`src/rtl/rom_pkg.sv`:
```
// Shared definitions for the 556PT5/556PT4 ROM dump controller: chip constants,
// sequencer state encoding and the timer load helper.
package rom_pkg;

  localparam logic [7:0] CHIP_ID_IP3604 = 8'h04;
  localparam logic [7:0] CHIP_ID_IP3601 = 8'h01;

  localparam int IP3604_DATA_WIDTH    = 8;
  localparam int IP3601_DATA_WIDTH    = 4;
  localparam int IP3604_ADDRESS_WIDTH = 9;
  localparam int IP3601_ADDRESS_WIDTH = 8;

  localparam logic [3:0] READER_OP_CODE = 4'b1100;

  localparam int TIMER_WIDTH      = 8;
  localparam int ROM_RESET_CYCLES = 2;

  typedef enum logic [2:0] {
    IDLE     = 3'd0,
    RST_ROM  = 3'd1,
    SETTLE   = 3'd2,
    CAPTURE  = 3'd3,
    OUTPUT   = 3'd4,
    INC_ON   = 3'd5,
    INC_WAIT = 3'd6,
    DONE     = 3'd7
  } dump_state_e;

  // A state that must last N cycles loads N-1 and leaves on the cycle the timer reads zero.
  function automatic logic [TIMER_WIDTH-1:0] timer_load_for(input int cycles);
    return TIMER_WIDTH'(cycles - 1);
  endfunction

endpackage

```
`src/rtl/rom_dump_timer.sv`:
```
// Loadable 8-bit down-counter shared by the timed states of the dump sequencer.
module rom_dump_timer
  import rom_pkg::*;
(
  input  logic                   clk,
  input  logic                   reset_n,
  input  logic                   load,
  input  logic [TIMER_WIDTH-1:0] load_value,
  output logic [TIMER_WIDTH-1:0] value,
  output logic                   expired
);

  logic [TIMER_WIDTH-1:0] value_q;
  logic [TIMER_WIDTH-1:0] value_d;

  always_comb begin
    value_d = value_q;
    if (load) begin
      value_d = load_value;
    end else if (value_q != '0) begin
      value_d = value_q - 1'b1;
    end
  end

  always_ff @(posedge clk) begin
    if (!reset_n) begin
      value_q <= '0;
    end else begin
      value_q <= value_d;
    end
  end

  assign value   = value_q;
  assign expired = (value_q == '0);

endmodule

```
`src/rtl/rom_dump_sequencer.sv`:
```
// Walks the ROM reader through every address, capturing each word and handing it
// downstream over a valid/ready stream; address steps are confirmed on the reader bus.
module rom_dump_sequencer
  import rom_pkg::*;
#(
  parameter int DATA_WIDTH     = 8,
  parameter int ADDRESS_WIDTH  = 9,
  parameter int SETTLE_CYCLES  = 4,
  parameter int PULSE_CYCLES   = 2,
  parameter int TIMEOUT_CYCLES = 16
) (
  input  logic                     clk,
  input  logic                     reset_n,
  input  logic                     start,
  input  logic                     abort,
  input  logic [ADDRESS_WIDTH-1:0] in_address,
  input  logic [DATA_WIDTH-1:0]    in_data,
  output logic                     rom_reset_n,
  output logic                     rom_increment,
  output logic                     rom_decrement,
  output logic                     out_valid,
  input  logic                     out_ready,
  output logic [ADDRESS_WIDTH-1:0] out_address,
  output logic [DATA_WIDTH-1:0]    out_data,
  output logic                     busy,
  output logic                     done,
  output logic                     error
);

  localparam logic [ADDRESS_WIDTH-1:0] LAST_ADDRESS = '1;
  localparam logic [ADDRESS_WIDTH-1:0] ADDRESS_STEP = ADDRESS_WIDTH'(1);

  dump_state_e              state_q, state_d;
  logic [ADDRESS_WIDTH-1:0] expected_q, expected_d;
  logic [ADDRESS_WIDTH-1:0] out_address_q, out_address_d;
  logic [DATA_WIDTH-1:0]    out_data_q, out_data_d;
  logic                     error_q, error_d;
  logic                     rom_reset_n_q, rom_reset_n_d;
  logic                     rom_increment_q, rom_increment_d;
  logic                     out_valid_q, out_valid_d;
  logic                     busy_q, busy_d;
  logic                     done_q, done_d;
  logic [ADDRESS_WIDTH-1:0] expected_next;

  logic                   timer_load;
  logic [TIMER_WIDTH-1:0] timer_load_value;
  logic [TIMER_WIDTH-1:0] timer_value;
  logic                   timer_expired;

  rom_dump_timer u_timer (
    .clk        (clk),
    .reset_n    (reset_n),
    .load       (timer_load),
    .load_value (timer_load_value),
    .value      (timer_value),
    .expired    (timer_expired)
  );

  assign expected_next = expected_q + ADDRESS_STEP;

  always_comb begin
    state_d          = state_q;
    expected_d       = expected_q;
    out_address_d    = out_address_q;
    out_data_d       = out_data_q;
    error_d          = error_q;
    timer_load       = 1'b0;
    timer_load_value = '0;

    if (abort) begin
      state_d = IDLE;
    end else begin
      case (state_q)
        IDLE: begin
          if (start) begin
            error_d          = 1'b0;
            expected_d       = '0;
            state_d          = RST_ROM;
            timer_load       = 1'b1;
            timer_load_value = timer_load_for(ROM_RESET_CYCLES);
          end
        end
        RST_ROM: begin
          if (timer_expired) begin
            state_d          = SETTLE;
            timer_load       = 1'b1;
            timer_load_value = timer_load_for(SETTLE_CYCLES);
          end
        end
        SETTLE: begin
          if (timer_expired) begin
            state_d = CAPTURE;
          end
        end
        CAPTURE: begin
          out_data_d    = in_data;
          out_address_d = expected_q;
          if (in_address != expected_q) begin
            error_d = 1'b1;
          end
          state_d = OUTPUT;
        end
        OUTPUT: begin
          // The last word ends the dump without stepping, so reader wrap never matters.
          if (out_ready) begin
            if (expected_q == LAST_ADDRESS) begin
              state_d = DONE;
            end else begin
              state_d          = INC_ON;
              timer_load       = 1'b1;
              timer_load_value = timer_load_for(PULSE_CYCLES);
            end
          end
        end
        INC_ON: begin
          if (timer_expired) begin
            state_d          = INC_WAIT;
            timer_load       = 1'b1;
            timer_load_value = timer_load_for(TIMEOUT_CYCLES);
          end
        end
        INC_WAIT: begin
          if (in_address == expected_next) begin
            expected_d       = expected_next;
            state_d          = SETTLE;
            timer_load       = 1'b1;
            timer_load_value = timer_load_for(SETTLE_CYCLES);
          end else if (timer_value == '0) begin
            error_d = 1'b1;
            state_d = DONE;
          end
        end
        DONE: begin
          state_d = IDLE;
        end
        default: begin
          state_d = IDLE;
        end
      endcase
    end

    // Outputs are registered from the next state so they settle one edge after any decision.
    rom_reset_n_d   = (state_d != RST_ROM);
    rom_increment_d = (state_d == INC_ON);
    out_valid_d     = (state_d == OUTPUT);
    busy_d          = (state_d != IDLE);
    done_d          = (state_d == DONE);
  end

  always_ff @(posedge clk) begin
    if (!reset_n) begin
      state_q         <= IDLE;
      expected_q      <= '0;
      out_address_q   <= '0;
      out_data_q      <= '0;
      error_q         <= 1'b0;
      rom_reset_n_q   <= 1'b0;
      rom_increment_q <= 1'b0;
      out_valid_q     <= 1'b0;
      busy_q          <= 1'b0;
      done_q          <= 1'b0;
    end else begin
      state_q         <= state_d;
      expected_q      <= expected_d;
      out_address_q   <= out_address_d;
      out_data_q      <= out_data_d;
      error_q         <= error_d;
      rom_reset_n_q   <= rom_reset_n_d;
      rom_increment_q <= rom_increment_d;
      out_valid_q     <= out_valid_d;
      busy_q          <= busy_d;
      done_q          <= done_d;
    end
  end

  assign rom_reset_n   = rom_reset_n_q;
  assign rom_increment = rom_increment_q;
  assign rom_decrement = 1'b0;
  assign out_valid     = out_valid_q;
  assign out_address   = out_address_q;
  assign out_data      = out_data_q;
  assign busy          = busy_q;
  assign done          = done_q;
  assign error         = error_q;

endmodule

```
`config.mk`:
```
export PLATFORM = asap7
export DESIGN_NAME = rom_dump_sequencer
export DESIGN_NICKNAME = d
export VERILOG_FILES = /design/src/rtl/rom_pkg.sv /design/src/rtl/rom_dump_timer.sv /design/src/rtl/rom_dump_sequencer.sv
export SDC_FILE = /design/constraint.sdc
export NUM_CORES = 1
export LEC_CHECK = 0
export BUFFER_PORTS_ARGS = -buffer_cell BUFx4_ASAP7_75t_R
export CAP_MARGIN = 20
export CORE_UTILIZATION = 40
export CORNER = WC
export CTS_CLUSTER_DIAMETER = 25
export DETAILED_ROUTE_END_ITERATION = 7
export GPL_TIMING_DRIVEN = 0
export PLACE_DENSITY = 0.67
export SYNTH_ARGS = -nofsm -noshare
export SYNTH_HDL_FRONTEND = slang
export SYNTH_HIERARCHICAL = 1
export SYNTH_MINIMUM_KEEP_SIZE = 0
export SYNTH_SLANG_ARGS = --single-unit
export TNS_END_PERCENT = 5
```
`constraint.sdc`:
```
# times in ps, capacitances in fF
create_clock -name clk -period 770 [get_ports clk]
set_input_delay 38.5 -clock clk [delete_from_list [all_inputs] [get_ports clk]]
set_output_delay 38.5 -clock clk [all_outputs]
set_load 5 [all_outputs]
```
* Word-level counts from Yosys, hierarchy flattened *
Cells that the tools add are included.

word-level totals
  output and inout bits = 24
  register bits after elaboration = 43

cells by class
  add/sub/neg operators = 2
  equal/unequal tests = 19
  bitwise operators = 1
  reduce and logical (&&, ||, !) cells = 11
  muxes and demuxes = 35

operator list
  operator                                                             count
  3-bit 2-to-1 mux                                                     8
  3-bit case mux with 8 select lines                                   1
  3-bit == test (second input constant)                                7
  4-bit case mux with 5 select lines                                   1
  9-bit 2-to-1 mux                                                     2
  9-bit case mux with 2 select lines                                   1
  8-bit 2-to-1 mux                                                     2
  1-bit 2-to-1 mux                                                     13
  2-bit != test (second input constant)                                5
  9-bit by 1-bit adder with 9-bit output (second input constant)       1
  9-bit == test                                                        1
  9-bit == test (second input constant)                                1
  9-bit != test                                                        1
  8-bit logical NOT                                                    1
  4-bit 2-to-1 mux                                                     2
  8-bit nonzero test                                                   1
  8-bit by 1-bit subtractor with 8-bit output (second input constant)  1
  3-bit by 2-bit == test with 1-bit output (second input constant)     2
  2-bit 2-to-1 mux                                                     3
  6-bit AND reduction                                                  1
  3-bit nonzero test                                                   2
  1-bit case mux with 4 select lines                                   1
  4-bit AND reduction                                                  1
  2-bit nonzero test                                                   2
  7 further kinds                                                      7

* Logic depth before layout (Yosys ltp) *
Gate-level depths: netlist (run 1).

  depth in word-level cells = 6
  depth in mapped cells = 12
  mapped depth without buffers = 9

* Hierarchy *
Netlist (run 1), hierarchy kept.

by module, submodules not included
  module              area each (um^2)  times used  sequential area each (um^2)  cells an instance
  rom_dump_sequencer  35.109            1           10.206                       301
  rom_dump_timer      7.421             1           2.333                        59

* Worst setup path before layout (run 1) *
OpenSTA, ideal clock, no wires.

  path type = register -> register
  start = reg expected_q[2]
  end = reg u_timer.value_q[3], in the netlist u_timer/value[3]
  slack = 156.4 ps
  stages on the path, launching flop included = 13
  data arrival time = 605.1 ps
  period minus slack after synthesis = 613.6 ps
  path through = DFFHQNx1 BUFx6f OR4x1 BUFx6f XOR2x2 AO211x2 AND5x1 OA21x2 AO21x1 INVx1 OA211x2 AO32x1 BUFx2

on the way
  word-level cells in the longest chain between the ends = 6
  elaborated cells between the ends (all ways) = 10
  those cells by class = 1 x add/sub; 2 x eq/ne; 6 x mux; 1 x reduce/logical

ends and longest elaborated chain
  what                                                                     RTL line                                              source
  from (decl)                                                              rom_dump_sequencer.sv:34                              logic [ADDRESS_WIDTH-1:0] expected_q, expected_d;
  from (signal assigned)                                                   rom_dump_sequencer.sv:164                             expected_q <= expected_d;
  9-bit by 1-bit adder with 9-bit output or 9-bit == test (tied branches)  rom_dump_sequencer.sv:59, rom_dump_sequencer.sv:106
  9-bit == test or 1-bit 2-to-1 mux (tied branches)                        rom_dump_sequencer.sv:123, rom_dump_sequencer.sv:106
  1-bit 2-to-1 mux (on tied branches)                                      rom_dump_sequencer.sv:123, rom_dump_sequencer.sv:105
  1-bit case mux with 4 select lines (*)                                   rom_dump_sequencer.sv:73                              case (state_q)
  1-bit 2-to-1 mux (*)                                                     rom_dump_sequencer.sv:70                              if (abort) begin
  net timer_load                                                           rom_dump_sequencer.sv:45                              logic timer_load;
  8-bit 2-to-1 mux or 2-bit nonzero test (tied branches)                   n/a
  to (signal assigned)                                                     rom_dump_timer.sv:29                                  value_q <= value_d;
  to (decl)                                                                rom_dump_timer.sv:13                                  logic [TIMER_WIDTH-1:0] value_q;

Mark *: on every way through the listed nets, which the timed path passes. The rest lies on a longest branch.
A chain may end at the register's enable or synchronous reset.

* Final worst setup path (run 1) *
  start = reg expected_q[3]
  end = reg u_timer.value_q[3], in the netlist u_timer/value[3]

The elaborated chain is that of the path after synthesis.

==> out/qor.csv, run 1 <==
stage;metric;value;unit
synth;cell area after synthesis;42.5;sq um
synth;Synth warnings;33;
synth;fraction of registers with async set/reset;0;
worst_setup_path;CP Cell Sequence;OR4x1 -> BUFx6f -> XOR2x2 -> AO211x2 -> AND5x1 -> OA21x2 -> AO21x1 -> INVx1 -> OA211x2 -> AO32x1 -> BUFx2;
timing;crit share post-route;0.866;
die;num rows;37;
flow_run;max-cap viol count;0;
detailed_routing;Iter 0 DRT Violations;59;
place;placed cell area;49.4;sq um
place;port bufs;44;
worst_setup_path;Crit path required time;858;ps
timing;final setup fails;0;
min_path;Hold Path Origin;reset_n;
synth;Synth top area share;0.295;
finish;synth-to-layout area growth;17.4;%
outcome;status;complete, no violations;
clocking;worst skew pair latency;84;ps
clocking;CTS tree;done;
die;I/O Pins;46;
clocking;CTS buffer count;5;
synth;number of synthesized register bits;43;
worst_setup_path;Reg2Reg Depth;11;
clocking;CTS Root Buffer Type;BUFx2;
synth;Seq/Total Area, Yosys;0.295;
power;Power Dens Cells;2840;nW/um^2
min_path;end of the worst hold path;out_address[4]$_SDFFE_PN0P_;
detailed_routing;final wirelength;803;microns
die;Chip Width;12.3;microns
global_route;pin count of the biggest net entering global routing;14;
timing;FMAX;1500;MHz
die;Die Span Y;12.3;microns
clocking;# H-tree levels;2;
worst_setup_path;Worst Path Max Fanout;9;
place;GPL Wtd Cong;0.547;
place;HPWL Detailed;634;microns
detailed_routing;Residual DRC;0;
worst_setup_path;FF-to-FF End;u_timer/value[3]$_SDFFE_PN0P_;
clocking;hold_buf cts;0;
timing;final hold vios;0;
global_route;vias in the first global route;2855;
detailed_routing;Initial DRT Pass Iterations;4;
timing;Tightest Pin Transition;109;ps
clocking;CTS sink cnt;43;
finish;# nets final;437;
power;peak supply drop;0.00128;V
finish;Post-Layout Inst Area;49.9;sq um
finish;# diodes;0;
timing;Final Worst Setup Slack;103;ps
global_route;Tot GR Track Use;0.0664;
detailed_routing;Vias/cell;6.38;
clocking;Worst-path clk slew;61;ps
finish;most frequent cells in the layout;47 x INVx1, 44 x BUFx4, 43 x BUFx2, 43 x DFFHQNx1, 27 x OA211x2;
synth;Avg Cell Area, Syn;0.118;sq um
detailed_routing;ANT nets after route;0;
die;Die ar.;152;sq um
synth;unique cell type count in the Yosys netlist;38;
worst_setup_path;Largest stage delay, worst path;121;ps
timing;Final Max Tran Viols;0;
detailed_routing;DR vias;3128;
worst_setup_path;worst setup path class;register to register;
clocking;post-CTS setup buffer count;0;
finish;share of cells above drive strength 1;0.450;
clocking;Post-CTS Resized;0;
clocking;clock buffer depth;2;
worst_setup_path;Critical Path Start Type;register;
worst_setup_path;Worst path slowest cell;DFFHQNx1;
worst_setup_path;delay-heaviest family, CP;compound AO/OA/AOI/OAI gates;
timing;Fin Setup TNS;0;ps
worst_setup_path;buffers and inverters on the worst path;3;
detailed_routing;wire per inst;1.64;microns
die;core region area;102;sq um
global_route;total gr overflow;0;
finish;most common cell after layout, fill and taps aside;INVx1;
worst_setup_path;Critical R2R Launch;expected_q[3]$_SDFFE_PN0P_;
worst_setup_path;Worst setup EP type;register;
timing;Min Clock Period, post-route;667;ps
worst_setup_path;CP Data Arrival Time;755;ps
min_path;Worst Hold Path Cells;3;
synth;cell taking the most area after synthesis;DFFHQNx1;
timing;max_slew headroom;0.660;
timing;unrepaired setup endpoints after global routing;no;
place;dpl ws;109;ps
global_route;first-pass GRT wire length;1.32;mm
min_path;min-delay worst type;input pin to register;
finish;Util after Layout;0.487;
synth;Most used DFF post-synth;DFFHQNx1;
power;leak pwr;713;nW
synth;cells after synthesis;360;
worst_setup_path;Worst R2R Setup Slack;103;ps
timing;Worst Skew;8.23;ps
synth;top cells by area, synth;DFFHQNx1 29%, OA211x2 7.4%, BUFx2 6.3%;
die;Initial Util;0.415;
-- tightest hold or removal path, cell delays in order --
cell,delay [ps]
BUFx4,41
INVx1,31
AOI21x1,18
-- cell families (layout without fill, tap and decap cells) --
group / after synthesis / in the layout / share of synthesized area
other: 1 / 5 / 0.00103
AND/OR/NAND/NOR: 116 / 116 / 0.259
buffers and inverters: 94 / 146 / 0.141
XOR/XNOR: 12 / 12 / 0.0456
flip-flops: 43 / 43 / 0.295
AO/OA/AOI/OAI: 94 / 94 / 0.258
-- flip-flops by register name, indices dropped and copies added, names as in the netlist --
register / cells
busy: 1
done: 1
error: 1
expected_q: 9
out_address: 9
out_data: 8
out_valid: 1
rom_increment: 1
rom_reset_n: 1
state_q: 3
u_timer/value: 8
-- cell usage after synthesis, drive strengths merged (3+ instances only) --
cell type and instances:
AND4 5, DFFHQN 43, NOR2 9, INV 47
OAI21 6, OR4 8, BUF 47, OA211 27
AOI211 6, OA21 10, NOR3 3, OR5 3
AND2 24, AO21 24, AND3 18, AOI21 10
NAND2 19, XOR2 10, OR2 6, AND5 4
AO32 4, OR3 15
-- metal layers --
layer,GRT usage,routed length (microns),up-vias
M1,-,-,1316
M2,0.159,342,1626
M3,0.123,360,162
M4,0.0229,76,24
M5,0.0201,23,0
M6,0,0,0
M7,0,0,-
-- power by group --
group | total, mW | switching, mW | internal, mW
Combinational | 0.0539 | 0.0256 | 0.0277
Sequential | 0.0635 | 0.00450 | 0.0589
Clock | 0.0244 | 0.0173 | 0.00713
-- cell type report --
type	count	area (sq um)
Buffer	47	3.95
Multi-Input combinational cell	222	23.9
Sequential cell	43	12.5
Tie cell	5	0.219
Inverter	47	2.06
Tap cell	74	2.16
Clock buffer	6	0.437
Timing Repair Buffer	44	4.49
Clock inverter	2	0.146
Fill cell	560	52.6
-- how the worst max path moves through the flow --
stage	start	to	slack, ps	depth (start not counted)
floorplan	expected_q[2]$_SDFFE_PN0P_	u_timer/value[3]$_SDFFE_PN0P_	156	12
global placement	expected_q[3]$_SDFFE_PN0P_	u_timer/value[3]$_SDFFE_PN0P_	109	11
detailed placement	expected_q[3]$_SDFFE_PN0P_	u_timer/value[3]$_SDFFE_PN0P_	109	11
CTS	expected_q[1]$_SDFFE_PN0P_	u_timer/value[3]$_SDFFE_PN0P_	103	12
global route	expected_q[3]$_SDFFE_PN0P_	u_timer/value[3]$_SDFFE_PN0P_	80	11
finish	expected_q[3]$_SDFFE_PN0P_	u_timer/value[3]$_SDFFE_PN0P_	103	11
-- per-stage QoR --
| stage | cells | hold slack [ps] | power, mW |
|---|---|---|---|
| after floorplan | 364 | 55.6 | 0.111 |
| after global placement | 482 | 82.4 | 0.119 |
| after detailed placement | 482 | 83.4 | 0.120 |
| after CTS | 490 | 13.1 | 0.143 |
| after global routing | 490 | 10.1 | 0.148 |
| final | 490 | 15.1 | 0.142 |
Power figures use the tool's default switching activity.
==> inputs of run 2 (changes only) <==
--- a/config.mk
+++ b/config.mk
@@ -7,6 +7,7 @@
 export LEC_CHECK = 0
 export BUFFER_PORTS_ARGS = -buffer_cell BUFx4_ASAP7_75t_R
 export CAP_MARGIN = 20
+export CORE_ASPECT_RATIO = 0.6
 export CORE_UTILIZATION = 40
 export CORNER = WC
 export CTS_CLUSTER_DIAMETER = 25
==> run 2 against run 1 <==
  * Sequential power about the same
  * First-iteration DRC count increased by 1.7%
  * Final cell count shrank 3.3%
  * Via count rose by 4.2%
  * Critical path type unchanged
==> out/qor.csv, run 2 (synthesis results as in run 1) <==
stage;metric;value;unit
place;GPL Wtd Cong;0.554;
detailed_routing;Iter 0 DRT Violations;60;
clocking;worst skew pair latency;83;ps
worst_setup_path;Critical Path Start Type;register;
place;HPWL Detailed;686;microns
die;num rows;29;
global_route;Tot GR Track Use;0.0702;
worst_setup_path;Worst path slowest cell;DFFHQNx1;
finish;share of cells above drive strength 1;0.450;
flow_run;max-cap viol count;0;
global_route;total gr overflow;0;
clocking;Worst-path clk slew;39;ps
clocking;hold_buf cts;0;
finish;Multi-input gate area;23.9;sq um
worst_setup_path;Critical R2R Launch;expected_q[3]$_SDFFE_PN0P_;
clocking;# H-tree levels;2;
finish;# nets final;437;
finish;Post-Layout Inst Area;50.1;sq um
worst_setup_path;CP Data Arrival Time;752;ps
clocking;CTS buffer count;5;
die;I/O Pins;46;
clocking;Post-CTS Resized;0;
global_route;first-pass GRT wire length;1.36;mm
timing;final setup fails;0;
clocking;CTS tree;done;
power;peak supply drop;0.00111;V
finish;Fill cells;530;
die;Chip Width;15.3;microns
power;Power Dens Cells;3200;nW/um^2
min_path;Hold Path Origin;reset_n;
worst_setup_path;Crit path required time;853;ps
min_path;min-delay worst type;input pin to register;
place;placed cell area;48.9;sq um
timing;max_slew headroom;0.653;
detailed_routing;Initial DRT Pass Iterations;4;
worst_setup_path;Largest stage delay, worst path;121;ps
worst_setup_path;Setup crit end;u_timer/value[3]$_SDFFE_PN0P_;
power;Power, Total;160;uW
timing;Tightest Pin Transition;111;ps
detailed_routing;Residual DRC;0;
die;Die Span Y;9.99;microns
detailed_routing;DR vias;3260;
worst_setup_path;Reg2Reg Depth;11;
worst_setup_path;FF-to-FF End;u_timer/value[3]$_SDFFE_PN0P_;
timing;Worst Skew;5.02;ps
detailed_routing;wire per inst;1.83;microns
place;port bufs;44;
detailed_routing;ANT nets after route;0;
timing;Final Max Tran Viols;0;
detailed_routing;final wirelength;868;microns
worst_setup_path;CP Cell Sequence;OR4x1 -> BUFx6f -> XOR2x2 -> AO211x2 -> AND5x1 -> OA21x2 -> AO21x1 -> INVx1 -> OA211x2 -> AO32x1 -> BUFx2;
timing;unrepaired setup endpoints after global routing;no;
timing;final hold vios;0;
die;core region area;104;sq um
finish;most frequent cells in the layout;49 x BUFx4, 47 x INVx1, 43 x DFFHQNx1;
outcome;status;complete, no violations;
power;leak pwr;728;nW
die;Initial Util;0.409;
timing;final hold slack;25.8;ps
timing;FMAX;1490;MHz
finish;# diodes;0;
timing;Fin Setup TNS;0;ps
finish;Util after Layout;0.482;
worst_setup_path;Worst Path Max Fanout;9;
worst_setup_path;beginning of the critical path;expected_q[3]$_SDFFE_PN0P_;
worst_setup_path;Worst setup EP type;register;
worst_setup_path;worst setup path class;register to register;
timing;crit share post-route;0.869;
clocking;CTS sink cnt;43;
finish;most common cell after layout, fill and taps aside;BUFx4;
clocking;clock buffer depth;2;
finish;synth-to-layout area growth;17.8;%
global_route;pin count of the biggest net entering global routing;14;
global_route;vias in the first global route;2826;
detailed_routing;Vias/cell;6.88;
clocking;CTS Root Buffer Type;BUFx4;
worst_setup_path;Worst R2R Setup Slack;101;ps
finish;Reg area;12.5;sq um
die;Die ar.;153;sq um
timing;Min Clock Period, post-route;669;ps
clocking;post-CTS setup buffer count;0;
-- run 2: layer usage --
metal | track usage | vias to the layer above | routed length (microns)
M2 | 0.197 | 1710 | 415
M4 | 0.0226 | 12 | 102
M6 | 0 | 0 | 0
M3 | 0.112 | 223 | 337
M1 | - | 1315 | -
M5 | 0.0133 | 0 | 13
M7 | 0 | - | 0
-- run 2: worst min-delay path by stage --
stage                                        endpoint  cells after the start
after floorplan           out_address[4]$_SDFFE_PN0P_                      2
after global placement             error$_SDFFE_PN0P_                      1
after detailed placement           error$_SDFFE_PN0P_                      1
after CTS                 out_address[4]$_SDFFE_PN0P_                      3
after global routing      out_address[4]$_SDFFE_PN0P_                      3
final                     out_address[4]$_SDFFE_PN0P_                      3
-- run 2: stage by stage --
step,std cells,setup WS (ps)
after global placement,466,109
after CTS,474,108
after detailed placement,466,114
after floorplan,364,156
final,474,101
after global routing,474,84.9
-- run 2: power breakdown --
| part | internal [mW] | leakage [nW] | switching [mW] | total (mW) |
|---|---|---|---|---|
| Clock | 0.0246 | 23.3 | 0.0176 | 0.0423 |
| Combinational | 0.0277 | 594 | 0.0259 | 0.0542 |
| Sequential | 0.0589 | 111 | 0.00470 | 0.0637 |
| Total | 0.111 | 728 | 0.0482 | 0.160 |
-- run 2: area by class of cell --
cell class / instances / share of cell area
Buffer: 47 / 0.0788
Clock buffer: 8 / 0.0244
Inverter: 47 / 0.0410
Multi-Input combinational cell: 222 / 0.478
Sequential cell: 43 / 0.250
Tap cell: 58 / 0.0338
Tie cell: 5 / 0.00436
Timing Repair Buffer: 44 / 0.0896
-- run 2: critical path: cells and delay by family (launching register included) --
| kind | cells | cell delay, ps |
|---|---|---|
| compound gates | 5 | 243 |
| flops | 1 | 121 |
| buf+inv | 3 | 99 |
| xor+xnor | 1 | 56 |
| simple gates | 2 | 146 |
